==> config.mk <==
export PLATFORM = asap7
export DESIGN_NAME = move_controller_flat
export DESIGN_NICKNAME = d
export VERILOG_FILES = /design/src/rtl/gobang_pkg.sv /design/src/rtl/move_controller_if.sv /design/src/rtl/cursor_axis.sv /design/src/rtl/move_controller.sv /design/src/flat_wrapper.sv
export SDC_FILE = /design/constraint.sdc
export NUM_CORES = 1
export LEC_CHECK = 0
export ABC_AREA = 1
export ABC_CLOCK_PERIOD_IN_PS = 4440
export BUFFER_PORTS_ARGS = -buffer_cell BUFx4_ASAP7_75t_R
export CAP_MARGIN = 10
export CORE_MARGIN = 1
export CORE_UTILIZATION = 30
export CORNER = WC
export DETAILED_ROUTE_END_ITERATION = 10
export SYNTH_ARGS = -nofsm -noshare
export SYNTH_HDL_FRONTEND = slang
export SYNTH_SLANG_ARGS = --single-unit
export TNS_END_PERCENT = 10
==> constraint.sdc <==
# times in ps, capacitances in fF
create_clock -name clock -period 4440 [get_ports clock]
set_input_delay 1332 -clock clock [delete_from_list [all_inputs] [get_ports clock]]
set_output_delay 1332 -clock clock [all_outputs]
set_load 1 [all_outputs]
==> src/rtl/gobang_pkg.sv <==
// Shared definitions for the gobang move controller: point encoding,
// controller FSM states and the default board edge length.
package gobang_pkg;

    localparam int DEFAULT_N = 15;

    // Two-bit state of one board point.
    localparam logic [1:0] CELL_EMPTY = 2'b00;
    localparam logic [1:0] CELL_WHITE = 2'b01;
    localparam logic [1:0] CELL_BLACK = 2'b10;

    typedef enum logic [1:0] {
        IDLE,
        CHECK,
        WRITE,
        COMMIT
    } move_state_t;

    // Stone colour of the player to move: turn 0 is black, turn 1 is white.
    function automatic logic [1:0] stone_of(input logic turn);
        return turn ? CELL_WHITE : CELL_BLACK;
    endfunction

endpackage

==> src/rtl/move_controller_if.sv <==
// Player/board-side signal bundle of the move controller. The master side
// issues cursor steps and place requests and presents the board; the slave
// side is the controller itself.
interface move_controller_if import gobang_pkg::*; #(
    parameter int N  = DEFAULT_N,
    parameter int CW = 4
);
    logic                 move_up;
    logic                 move_down;
    logic                 move_left;
    logic                 move_right;
    logic                 place;
    logic                 game_over;
    logic [2*N*N-1:0]     board_q;

    logic [CW-1:0]        cursor_x;
    logic [CW-1:0]        cursor_y;
    logic                 turn;
    logic [1:0]           point_d;
    logic [N*N-1:0]       point_we;
    logic [8:0]           move_count;
    logic                 board_full;
    logic                 placed;
    logic                 reject;

    modport master (
        output move_up, move_down, move_left, move_right, place, game_over, board_q,
        input  cursor_x, cursor_y, turn, point_d, point_we, move_count,
               board_full, placed, reject
    );

    modport slave (
        input  move_up, move_down, move_left, move_right, place, game_over, board_q,
        output cursor_x, cursor_y, turn, point_d, point_we, move_count,
               board_full, placed, reject
    );
endinterface

==> src/rtl/cursor_axis.sv <==
// One cursor coordinate: a modulo-N up/down counter. Simultaneous inc and
// dec cancel; the counter only moves while en is high.
module cursor_axis #(
    parameter int N  = 15,
    parameter int CW = 4
) (
    input  logic          clock,
    input  logic          reset,
    input  logic          en,
    input  logic          inc,
    input  logic          dec,
    output logic [CW-1:0] pos
);
    localparam logic [CW-1:0] MAX = CW'(N - 1);
    localparam logic [CW-1:0] MID = CW'(N / 2);
    localparam logic [CW-1:0] ONE = CW'(1);

    // Step the coordinate with wrap-around at both ends of the board.
    always_ff @(posedge clock or posedge reset) begin
        // NOTE: sequential state uses non-blocking assignments so every
        // register samples pre-edge values regardless of block ordering.
        if (reset) begin
            pos <= MID;
        end else if (en && (inc ^ dec)) begin
            if (inc) begin
                pos <= (pos == MAX) ? '0 : pos + ONE;
            end else begin
                pos <= (pos == '0) ? MAX : pos - ONE;
            end
        end
    end
endmodule

==> src/rtl/move_controller.sv <==
// Turn and placement controller. Owns the cursor and whose turn it is,
// checks the target point of a place request against the board and issues
// a one-cycle write of the current stone when the point is empty.
module move_controller import gobang_pkg::*; #(
    parameter int N  = DEFAULT_N,
    parameter int CW = 4
) (
    input logic               clock,
    input logic               reset,
    move_controller_if.slave  bus
);
    localparam int         NP         = N * N;
    localparam int         IW         = (NP > 1) ? $clog2(NP) : 1;
    localparam logic [8:0] FULL_COUNT = 9'(NP);

    move_state_t    state;
    move_state_t    next_state;

    logic [CW-1:0]  cur_x;
    logic [CW-1:0]  cur_y;
    logic [IW-1:0]  cur_idx;
    logic [IW-1:0]  idx_q;
    logic           colour_q;
    logic [1:0]     target_cell;

    logic           accept;
    logic           refuse;
    logic           step_en;

    // Registered outputs and their next values.
    logic           turn_q,   turn_nxt;
    logic [8:0]     count_q,  count_nxt;
    logic           full_q,   full_nxt;
    logic           placed_q, placed_nxt;
    logic           reject_q, reject_nxt;
    logic [1:0]     d_q,      d_nxt;
    logic [NP-1:0]  we_q,     we_nxt;

    assign cur_idx     = IW'(int'(cur_y) * N + int'(cur_x));
    assign target_cell = bus.board_q[{idx_q, 1'b0} +: 2];

    // A request in IDLE is either taken or refused immediately; requests
    // arriving while a move is in flight are ignored.
    assign accept  = (state == IDLE) && bus.place && !bus.game_over && !full_q;
    assign refuse  = (state == IDLE) && bus.place && (bus.game_over || full_q);
    assign step_en = (state == IDLE) && !accept;

    cursor_axis #(.N(N), .CW(CW)) u_axis_x (
        .clock (clock),
        .reset (reset),
        .en    (step_en),
        .inc   (bus.move_right),
        .dec   (bus.move_left),
        .pos   (cur_x)
    );

    cursor_axis #(.N(N), .CW(CW)) u_axis_y (
        .clock (clock),
        .reset (reset),
        .en    (step_en),
        .inc   (bus.move_down),
        .dec   (bus.move_up),
        .pos   (cur_y)
    );

    // FSM state register.
    always_ff @(posedge clock or posedge reset) begin
        if (reset) begin
            state <= IDLE;
        end else begin
            state <= next_state;
        end
    end

    // FSM next-state logic.
    always_comb begin
        // NOTE: every combinational output gets a default first so no path
        // through the block leaves it unassigned and infers a latch.
        next_state = state;
        case (state)
            IDLE:    if (accept) next_state = CHECK;
            CHECK:   next_state = (target_cell == CELL_EMPTY) ? WRITE : IDLE;
            WRITE:   next_state = COMMIT;
            COMMIT:  next_state = IDLE;
            default: next_state = IDLE;
        endcase
    end

    // Capture the target point and the mover's colour when a request is taken.
    always_ff @(posedge clock or posedge reset) begin
        if (reset) begin
            idx_q    <= '0;
            colour_q <= 1'b0;
        end else if (accept) begin
            idx_q    <= cur_idx;
            colour_q <= turn_q;
        end
    end

    // Output values for the coming cycle, decoded from the state being entered
    // so that every output comes straight from a flop.
    always_comb begin
        turn_nxt   = turn_q;
        count_nxt  = count_q;
        placed_nxt = 1'b0;
        reject_nxt = 1'b0;
        we_nxt     = '0;
        if (refuse) begin
            reject_nxt = 1'b1;
        end
        if ((state == CHECK) && (target_cell != CELL_EMPTY)) begin
            reject_nxt = 1'b1;
        end
        if (next_state == WRITE) begin
            we_nxt[idx_q] = 1'b1;
        end
        if (next_state == COMMIT) begin
            turn_nxt   = ~turn_q;
            count_nxt  = count_q + 9'd1;
            placed_nxt = 1'b1;
        end
        d_nxt    = (next_state == WRITE) ? stone_of(colour_q) : stone_of(turn_nxt);
        full_nxt = (count_nxt == FULL_COUNT);
    end

    // Output registers; reset drops the write enable at once, aborting a move.
    always_ff @(posedge clock or posedge reset) begin
        if (reset) begin
            turn_q   <= 1'b0;
            count_q  <= '0;
            full_q   <= 1'b0;
            placed_q <= 1'b0;
            reject_q <= 1'b0;
            d_q      <= CELL_BLACK;
            we_q     <= '0;
        end else begin
            turn_q   <= turn_nxt;
            count_q  <= count_nxt;
            full_q   <= full_nxt;
            placed_q <= placed_nxt;
            reject_q <= reject_nxt;
            d_q      <= d_nxt;
            we_q     <= we_nxt;
        end
    end

    assign bus.cursor_x   = cur_x;
    assign bus.cursor_y   = cur_y;
    assign bus.turn       = turn_q;
    assign bus.point_d    = d_q;
    assign bus.point_we   = we_q;
    assign bus.move_count = count_q;
    assign bus.board_full = full_q;
    assign bus.placed     = placed_q;
    assign bus.reject     = reject_q;
endmodule
==> src/flat_wrapper.sv <==
// flat-port wrapper written by rule: the top's interface ports become plain ports
module move_controller_flat import gobang_pkg::*;
#(
    parameter int N  = DEFAULT_N,
    parameter int CW = 4
)
  (clock, reset, bus_move_up, bus_move_down, bus_move_left, bus_move_right, bus_place, bus_game_over, bus_board_q, bus_cursor_x, bus_cursor_y, bus_turn, bus_point_d, bus_point_we, bus_move_count, bus_board_full, bus_placed, bus_reject);
  move_controller_if #(.N(N), .CW(CW)) bus_i ();
  input logic clock;
  input logic reset;
  input wire logic [$bits(bus_i.move_up)-1:0] bus_move_up;
  input wire logic [$bits(bus_i.move_down)-1:0] bus_move_down;
  input wire logic [$bits(bus_i.move_left)-1:0] bus_move_left;
  input wire logic [$bits(bus_i.move_right)-1:0] bus_move_right;
  input wire logic [$bits(bus_i.place)-1:0] bus_place;
  input wire logic [$bits(bus_i.game_over)-1:0] bus_game_over;
  input wire logic [$bits(bus_i.board_q)-1:0] bus_board_q;
  output wire logic [$bits(bus_i.cursor_x)-1:0] bus_cursor_x;
  output wire logic [$bits(bus_i.cursor_y)-1:0] bus_cursor_y;
  output wire logic [$bits(bus_i.turn)-1:0] bus_turn;
  output wire logic [$bits(bus_i.point_d)-1:0] bus_point_d;
  output wire logic [$bits(bus_i.point_we)-1:0] bus_point_we;
  output wire logic [$bits(bus_i.move_count)-1:0] bus_move_count;
  output wire logic [$bits(bus_i.board_full)-1:0] bus_board_full;
  output wire logic [$bits(bus_i.placed)-1:0] bus_placed;
  output wire logic [$bits(bus_i.reject)-1:0] bus_reject;
  assign bus_i.move_up = bus_move_up;
  assign bus_i.move_down = bus_move_down;
  assign bus_i.move_left = bus_move_left;
  assign bus_i.move_right = bus_move_right;
  assign bus_i.place = bus_place;
  assign bus_i.game_over = bus_game_over;
  assign bus_i.board_q = bus_board_q;
  assign bus_cursor_x = bus_i.cursor_x;
  assign bus_cursor_y = bus_i.cursor_y;
  assign bus_turn = bus_i.turn;
  assign bus_point_d = bus_i.point_d;
  assign bus_point_we = bus_i.point_we;
  assign bus_move_count = bus_i.move_count;
  assign bus_board_full = bus_i.board_full;
  assign bus_placed = bus_i.placed;
  assign bus_reject = bus_i.reject;
  move_controller #(.N(N), .CW(CW)) u_core (.clock(clock), .reset(reset), .bus(bus_i));
endmodule
==> results of run 1 <==
through the flow:
step                 util  worst slack (ps)  hold slack [ps]  power [µW]  std cells
global placement    0.382              2242             82.0         254       3136
detailed placement  0.382              2243             82.1         255       3136
floorplan               -              1522             78.8         243       2241
global route        0.389              2322             82.7         305       3163
CTS                 0.389              2368             82.0         295       3163
finish              0.389              2349             81.2         292       3163
metal layers:
metal  track usage  wire [µm]  up-vias
M2           0.225       3480    11600
M6         0.00174         18       28
M4          0.0587       1290      467
M1               -          -     7627
M7         0.00212         25        -
M3           0.190       4270     1417
M5          0.0625        999       32
synth_stat cells (18+ instances only):
master and n:
BUFx12f 46, NOR3x2 103, OAI21x1 145, INVx1 288, DFFASRHQNx1 259, BUFx3 29, NOR2x1 33, NOR3x1 121
XOR2x2 18, AO21x1 18, BUFx2 50, NAND2x1 535, AOI21x1 224
kinds of logic after synthesis:
group                      synth area share
xor gates and xnor gates             0.0111
buffers and inverters                 0.120
AOI/OAI and AO/OA                     0.170
adders and majority gates           0.00141
DFF                                   0.339
other                              0.000151
and+or+nand+nor                       0.358
worst min path at each step:
stage                         start                    end  slack, ps  depth (start not counted)
floorplan           u_core.colour_q  u_core.bus.point_d[0]         79                          1
global placement    u_core.colour_q  u_core.bus.point_d[0]         82                          1
detailed placement  u_core.colour_q  u_core.bus.point_d[0]         82                          1
CTS                 u_core.colour_q  u_core.bus.point_d[0]         82                          1
global route        u_core.colour_q  u_core.bus.point_d[0]         83                          1
finish              u_core.colour_q  u_core.bus.point_d[0]         81                          1
sequential cells by signal, indices dropped and copies added (netlist names):
signal	count
u_core.bus.move_count	9
u_core.bus.reject	1
u_core.idx_q	8
u_core.u_axis_x.pos	4
u_core.state	2
u_core.bus.turn	1
u_core.bus.placed	1
u_core.bus.point_we	225
u_core.colour_q	1
u_core.bus.point_d	2
u_core.bus.board_full	1
u_core.u_axis_y.pos	4
report_power, final:
group          total, µW  internal, µW  switching (µW)
clock               40.0          19.8            20.1
sequential          41.7          36.9            4.35
combinational        210          61.5             146
total                292           118             170
layout make-up:
type / instances / area [µm²]
Multi-Input combinational cell: 1279 / 156
Fill cell: 4791 / 583
Clock buffer: 18 / 5.04
Tie cell: 259 / 11.3
Tap cell: 286 / 8.34
Inverter: 290 / 13.0
Clock inverter: 9 / 1.56
Sequential cell: 259 / 98.2
Timing Repair Buffer: 763 / 77.1
worst register-to-register path, delay by kind of cell (launching register included):
kind	cells	stage delay, ps
and+or+nand+nor	6	292
buffers and inverters	7	923
DFF	1	175
AOI/OAI and AO/OA	4	134
==> impl_metrics.yaml, run 1 <==
placed_design:
  hpwlAfterDp_mm: 8.06
  portBuffers: 705
  dpl_cell_area_um2: 364
  globalplace.congestion: 0.616
grt:
  grt_overflow: 0
  grt_pass1_wl_mm: 14.0
  grt_max_degree: 76
  groute.usage.overall: 0.108
  first_global_vias: 19503
synthesis:
  yosysTopAreaCell: "DFFASRHQNx1"
  syn_area_um2: 289
  synth.distinct_cells: 37
  syn_area_per_cell_um2: 0.146
  syn_inst: 1983
  synth_warnings: 1
  synth_top_area_share: 0.339
  synth_async_sr_flop_share: 1.00
  synth_ff_type: "DFFASRHQNx1"
  yosysSeqAreaShare: 0.339
  synth_seq_cells: 259
  ys_top_cells_by_area: "DFFASRHQNx1, NAND2x1, NOR3x2, AOI21x1, NOR3x1"
route:
  drt-wirelength-per-cell_um: 3.19
  drtIter0Drc: 349
  ant_nets: 0
  routed_wl_mm: 10.1
  remaining_drc_errors: 0
  vias: 21171
  firstDrtPassIters: 4
  viasPerCell: 6.69
min_path:
  hp-class: "reg2reg"
worst_setup_path:
  worst_setup_path_end_kind: "flip-flop"
  r2r_slack_ps: 2891
  cp_max_fo: 38
  cp_cell_sequence: "BUFx4 > NAND2x1 > AOI21x1 > OAI21x1 > NAND2x1 > OAI21x1 > NAND2x1 > OAI21x1 > NAND2x1 > NOR2x1 > NAND3x2 > BUFx5 > BUFx5 > BUFx5 > NOR3x1"
  cpMaxStageDelayCell: "BUFx5"
  cp-startpoint: "bus_board_q[57]"
  critPathKind: "in2reg"
  max_stage_delay_ps: 159
  crit_family: "buffers and inverters"
  start_kind: "input pin"
  r2r_start: "u_core.idx_q[0]"
  worst-path-buf-inv: 4
  crit_path_end: "u_core.bus.point_we[176]"
  cp.required_ps: 4542
  critPathArrivalTime_ps: 2192
  cp.depth: 15
  crit_top_cell: "NAND2x1"
  worst_r2r_path_depth: 17
  worst_r2r_endpoint: "u_core.bus.point_we[176]"
layout:
  n_antenna_cell: 0
  area_delta_synth_final_pct: 28.1
  drive_above_1_share: 0.329
  layout_commonest_cell: "BUFx4"
  fin_area_um2: 371
  layout_common_cells: "BUFx4, NAND2x1, INVx1"
  nets: 3328
sta:
  finalHoldViolations: 0
  period_share: 0.471
  slew_headroom: 0.188
  setup_viol: 0
  finalSetupTns_ps: 0
  skew_ps: 16.2
  finalMaxSlewViolations: 0
  tightestPinTransition_ps: 260
  fmax_ghz: 0.478
  rsz0062_at_grt: "false"
  min_period_ps: 2091
floorplan:
  dieHeight_um: 33.1
  pin_count: 706
  dieArea_um2: 1090
  die_x_um: 33.1
  core_area_um2: 954
  start_util: 0.303
  placementRows: 114
cts:
  clkSinkCount: 259
  cts_resized: 0
  cts_hold_buf: 0
  clkLatencyLatePin_ps: 127
  htree_levels: 1
  clk_pin_slew_ps: 23
  cts_made_buffers: 16
  cts_tree: "built"
  cts_setup_buffers: 0
  max-clock-path-buffers: 3
  clock-root-buffer: "BUFx8"
outcome:
  status: "finished clean"
flow_run:
  maxCapViolCount: 0
power:
  ir_worst_vdd_uv: 511
  p_leak_uw: 3.92
  powerDensity_nw_per_um2: 788
Power figures use the tool's default switching activity.
==> run 2, diff against run 1 <==
--- a/config.mk
+++ b/config.mk
@@ -6,7 +6,7 @@
 export NUM_CORES = 1
 export LEC_CHECK = 0
 export ABC_AREA = 1
-export ABC_CLOCK_PERIOD_IN_PS = 4440
+export ABC_CLOCK_PERIOD_IN_PS = 2020
 export BUFFER_PORTS_ARGS = -buffer_cell BUFx4_ASAP7_75t_R
 export CAP_MARGIN = 10
 export CORE_MARGIN = 1
==> constraint.sdc (replaced) <==
# times in ps, capacitances in fF
create_clock -name clock -period 2020 [get_ports clock]
set_input_delay 606 -clock clock [delete_from_list [all_inputs] [get_ports clock]]
set_output_delay 606 -clock clock [all_outputs]
set_load 1 [all_outputs]
==> impl_metrics.yaml, run 2 (synthesized netlist as in run 1, its figures left out) <==
outcome:
  status: "finished clean"
worst_setup_path:
  start_kind: "flip-flop"
  cp.required_ps: 2120
  r2r_start: "u_core.idx_q[0]"
  cp_max_fo: 64
  critPathArrivalTime_ps: 1499
  cp-startpoint: "u_core.idx_q[0]"
  worst_setup_path_end_kind: "flip-flop"
  critPathKind: "reg2reg"
power:
  powerDensity_nw_per_um2: 1740
  ir_worst_vdd_uv: 1250
  p_leak_uw: 3.93
  total_power_uw: 646
route:
  m4_wirelength_mm: 1.39
  remaining_drc_errors: 0
  ant_nets: 0
  viasPerCell: 6.69
  drtIter0Drc: 343
  vias: 21156
  drt-wirelength-per-cell_um: 3.23
  wl_m2_mm: 3.47
  routed_wl_mm: 10.2
  firstDrtPassIters: 4
  wl_m3_mm: 4.35
floorplan:
  dieArea_um2: 1090
  pin_count: 706
  placementRows: 114
  core_area_um2: 954
  dieHeight_um: 33.1
  start_util: 0.303
  die_x_um: 33.1
grt:
  grt_max_degree: 86
  grt_overflow: 0
  first_global_vias: 19389
  groute.usage.overall: 0.110
  grt_pass1_wl_mm: 14.1
layout:
  seqCellArea_um2: 98.2
  layout_commonest_cell: "BUFx4"
  drive_above_1_share: 0.329
  layout_common_cells: "BUFx4, NAND2x1, INVx1"
  nets: 3327
  largest_reg_flops: 225
  fillCellCount: 4740
  n_antenna_cell: 0
  area_delta_synth_final_pct: 28.2
  multi_input_area_um2: 156
sta:
  period_share: 0.692
  finalMaxSlewViolations: 0
  setup_viol: 0
  tightestPinTransition_ps: 279
  finalSetupTns_ps: 0
  fmax_ghz: 0.715
  finalHoldViolations: 0
  min_period_ps: 1399
  rsz0062_at_grt: "false"
  slew_headroom: 0.128
  skew_ps: 14.4
placed_design:
  portBuffers: 705
  globalplace.congestion: 0.594
  hpwlAfterDp_mm: 8.13
cts:
  clkLatencyLatePin_ps: 126
  cts_made_buffers: 17
  clkSinkCount: 259
  clock-root-buffer: "BUFx8"
  clk_pin_slew_ps: 23
  htree_levels: 1
  cts_hold_buf: 0
  max-clock-path-buffers: 3
  cts_resized: 0
  cts_setup_buffers: 0
  cts_tree: "built"
min_path:
  hp-class: "reg2reg"
  hold_path.startpoint: "u_core.colour_q"
flow_run:
  maxCapViolCount: 0
==> run 2: path summary, 6_finish.rpt <==
| check | endpoint | slack, ps | cells past startpoint |
|---|---|---|---|
| setup reg to reg | u_core.bus.point_we[95] | 621 | 16 |
| min in group asynchronous | u_core.bus.point_we[70] | 534 | 2 |
| hold / removal | u_core.bus.point_d[0] | 78 | 1 |
| setup / recovery | u_core.bus.point_we[95] | 621 | 16 |
| hold reg to reg | u_core.bus.point_d[0] | 78 | 1 |
| max in group asynchronous | u_core.bus.point_we[20] | 1106 | 4 |
==> run 2: through the flow <==
stage | area [µm²] | hold slack [ps] | worst slack [ps] | util | cells
5_1_grt | 371 | 79.4 | 565 | 0.389 | 3164
3_5_place_dp | 364 | 83.3 | 645 | 0.382 | 3134
6_report | 371 | 78.1 | 621 | 0.389 | 3164
3_3_place_gp | 364 | 82.7 | 650 | 0.382 | 3134
2_1_floorplan | 301 | 78.8 | 619 | - | 2241
4_1_cts | 371 | 77.3 | 653 | 0.389 | 3164
==> run 2: per-layer routing <==
| metal | vias up | GRT usage | part of all wire |
|---|---|---|---|
| M7 | - | 0 | 0.000098 |
| M6 | 16 | 0 | 0.00020 |
| M5 | 22 | 0.0627 | 0.098 |
| M4 | 441 | 0.0655 | 0.14 |
| M3 | 1424 | 0.194 | 0.43 |
| M2 | 11621 | 0.225 | 0.34 |
| M1 | 7632 | - | - |
==> run 2: critical path, stage by stage, from the launching register on <==
cell and delay, ps:
DFFASRHQNx1 163, BUFx5 147, BUFx6f 128, BUFx5 127, NAND2x1 38, AOI21x1 25
OAI21x1 24, NAND2x1 29, OAI21x1 25, NAND2x1 38, OAI21x1 20, NAND2x1 23
NOR2x1 38, NAND3x2 103, BUFx6f 119, BUFx6f 133, NOR3x1 52
==> run 2: power by group <==
group | internal (µW) | switching (µW) | leakage (µW) | total (µW)
clock network | 47.4 | 44.8 | 0.135 | 92.4
logic | 135 | 324 | 3.31 | 462
registers | 81.1 | 9.27 | 0.479 | 90.9
==> run 2: final cells by class <==
| cell class | instances | area share |
|---|---|---|
| well taps | 286 | 0.0225 |
| inverters | 290 | 0.0351 |
| clock buffers | 21 | 0.0150 |
| clock inverters | 9 | 0.00310 |
| repair buffers | 761 | 0.208 |
| flip-flops and latches | 259 | 0.265 |
| tie cells | 259 | 0.0305 |
| multi-input cells | 1279 | 0.422 |
==> run 3, diff against run 2 <==
--- a/config.mk
+++ b/config.mk
@@ -5,8 +5,8 @@
 export SDC_FILE = /design/constraint.sdc
 export NUM_CORES = 1
 export LEC_CHECK = 0
-export ABC_AREA = 1
-export ABC_CLOCK_PERIOD_IN_PS = 2020
+export ABC_AREA = 0
+export ABC_CLOCK_PERIOD_IN_PS = 1405
 export BUFFER_PORTS_ARGS = -buffer_cell BUFx4_ASAP7_75t_R
 export CAP_MARGIN = 10
 export CORE_MARGIN = 1
==> constraint.sdc (replaced) <==
# times in ps, capacitances in fF
create_clock -name clock -period 1405 [get_ports clock]
set_input_delay 421.5 -clock clock [delete_from_list [all_inputs] [get_ports clock]]
set_output_delay 421.5 -clock clock [all_outputs]
set_load 1 [all_outputs]
==> impl_metrics.yaml, run 3 <==
synthesis:
  synth_seq_cells: 259
  yosysTopAreaCell: "DFFASRHQNx1"
  synth_top_area_share: 0.414
  synthTopCellsByCount: "INVx1, DFFASRHQNx1, NAND2x1, OA211x2, AND3x1"
  synth_warnings: 1
  yosysSeqAreaShare: 0.414
  syn_area_per_cell_um2: 0.123
  synth_async_sr_flop_share: 1.00
  syn_inst: 1925
  syn_area_um2: 237
  ys_top_cells_by_area: "DFFASRHQNx1, OA211x2, NAND2x1, INVx1, AND4x1"
  synth.most_common_cell: "INVx1"
  synth.distinct_cells: 36
  synth_ff_type: "DFFASRHQNx1"
floorplan:
  die_x_um: 30.1
  dieArea_um2: 908
  pin_count: 706
  start_util: 0.304
  dieHeight_um: 30.1
  placementRows: 103
  core_area_um2: 781
route:
  wl_m2_mm: 2.84
  vias: 21330
  m4_wirelength_mm: 1.39
  firstDrtPassIters: 4
  drtIter0Drc: 541
  ant_nets: 0
  viasPerCell: 7.03
  routed_wl_mm: 8.74
  wl_m3_mm: 3.83
  remaining_drc_errors: 0
  drt-wirelength-per-cell_um: 2.88
worst_setup_path:
  start_kind: "flip-flop"
  cp.required_ps: 1488
  max_stage_delay_ps: 164
  critPathKind: "reg2reg"
  worst_setup_path_end_kind: "flip-flop"
  cp_max_fo: 75
  crit_top_cell: "AO21x1"
  critPathArrivalTime_ps: 1279
  cp_cell_sequence: "INVx1 > NAND2x1 > BUFx2 > OA33x2 > AO21x1 > AND4x1 > AO21x1 > OA21x2 > OA211x2 > BUFx3 > AND3x1"
  cpMaxStageDelayCell: "DFFASRHQNx1"
layout:
  nets: 3225
  n_antenna_cell: 0
  largest_reg_flops: 225
  final_cells: 3033
  layout_common_cells: "BUFx4, INVx1, DFFASRHQNx1, TIEHIx1, NAND2x1"
  drive_above_1_share: 0.411
  layout_commonest_cell: "BUFx4"
  area_delta_synth_final_pct: 36.2
  fin_area_um2: 323
grt:
  grt_overflow: 0
  groute.usage.overall: 0.111
  grt_pass1_wl_mm: 12.2
  grt_max_degree: 121
  first_global_vias: 19644
sta:
  finalSetupTns_ps: 0
  setup_viol: 0
  fmax_ghz: 0.836
  min_period_ps: 1196
  tightestPinTransition_ps: 275
  finalHoldViolations: 0
  skew_ps: 13.3
  rsz0062_at_grt: "false"
  finalMaxSlewViolations: 0
  period_share: 0.852
  slew_headroom: 0.142
placed_design:
  dp_cells: 3004
  portBuffers: 705
  hpwlAfterDp_mm: 6.85
  dpl_cell_area_um2: 317
  globalplace.congestion: 0.619
cts:
  clk_pin_slew_ps: 24
  max-clock-path-buffers: 3
  clkLatencyLatePin_ps: 123
  clock-root-buffer: "BUFx8"
  clkSinkCount: 259
  cts_resized: 0
  cts_tree: "built"
  htree_levels: 1
  cts_made_buffers: 16
  cts_hold_buf: 0
  cts_setup_buffers: 0
power:
  powerDensity_nw_per_um2: 2420
  ir_worst_vdd_uv: 1240
  total_power_uw: 782
  p_leak_uw: 3.84
flow_run:
  maxCapViolCount: 0
outcome:
  status: "finished clean"
min_path:
  hp-class: "reg2reg"
-- run 3: changes by cell type after synthesis, moves of 29 or more --
cell / change
NOR3x1: -120
NAND2x1: -284
AOI21x1: -221
AND4x1: +124
OA211x2: +229
NOR3x2: -103
INVx1: +203
AND3x1: +124
BUFx12f: -44
OAI21x1: -140
BUFx2: +68
AND2x2: +36
OA33x2: +52
AO21x1: +29
-- run 3: power breakdown --
part / switching [µW] / internal, µW / leakage [µW]
Combinational: 288 / 232 / 3.23
Sequential: 17.1 / 117 / 0.483
Clock: 62.7 / 62.9 / 0.126
-- run 3: critical path, delay by kind of cell (launching register included) --
kind	cells	cell delay (ps)
AOI/OAI and AO/OA	5	352
buffers and inverters	3	327
and+or+nand+nor	3	259
DFF	1	164
-- run 3: layout make-up --
cell class / instances / area, µm²
Multi-Input combinational cell: 1006 / 104
Clock buffer: 18 / 5.09
Timing Repair Buffer: 732 / 74.8
Inverter: 491 / 21.6
Tie cell: 259 / 11.3
Clock inverter: 10 / 0.977
Sequential cell: 259 / 98.2
Tap cell: 258 / 7.52
Fill cell: 3945 / 458
-- run 3: stage by stage --
stage	utilization	hold WS, ps	setup WS [ps]
floorplan	-	100	188
global placement	0.406	102	211
detailed placement	0.406	105	205
CTS	0.413	104	218
global route	0.414	109	159
finish	0.414	104	209
-- run 3: logic make-up (layout without fill, tap and decap cells) --
group | count (synthesis) | count (layout) | synth area share
other | 1 | 259 | 0.000184
XOR/XNOR | 20 | 20 | 0.0135
buffers and inverters | 659 | 1251 | 0.149
AND/OR/NAND/NOR | 617 | 617 | 0.238
adder cells (fa/ha/maj) | 2 | 2 | 0.00172
AO/OA/AOI/OAI | 367 | 367 | 0.184
flip-flops | 259 | 259 | 0.414
-- run 3: final timing paths --
path / start / endpoint / slack (ps) / depth (start not counted)
min in group asynchronous: reset / u_core.bus.point_we[60] / 339 / 2
max: u_core.idx_q[2] / u_core.bus.point_we[137] / 209 / 11
min reg2reg: u_core.bus.turn / u_core.colour_q / 104 / 2
min: u_core.bus.turn / u_core.colour_q / 104 / 2
max reg2reg: u_core.idx_q[2] / u_core.bus.point_we[137] / 209 / 11
max in group asynchronous: reset / u_core.u_axis_y.pos[0] / 798 / 3
-- run 3: layer usage --
metal,global-route usage,part of all wire,up-vias
M2,0.228,0.32,11393
M4,0.0666,0.16,375
M3,0.207,0.44,1780
M1,-,-,7772
M5,0.0505,0.077,6
M6,0.00130,0.0013,4
M7,0,0,-
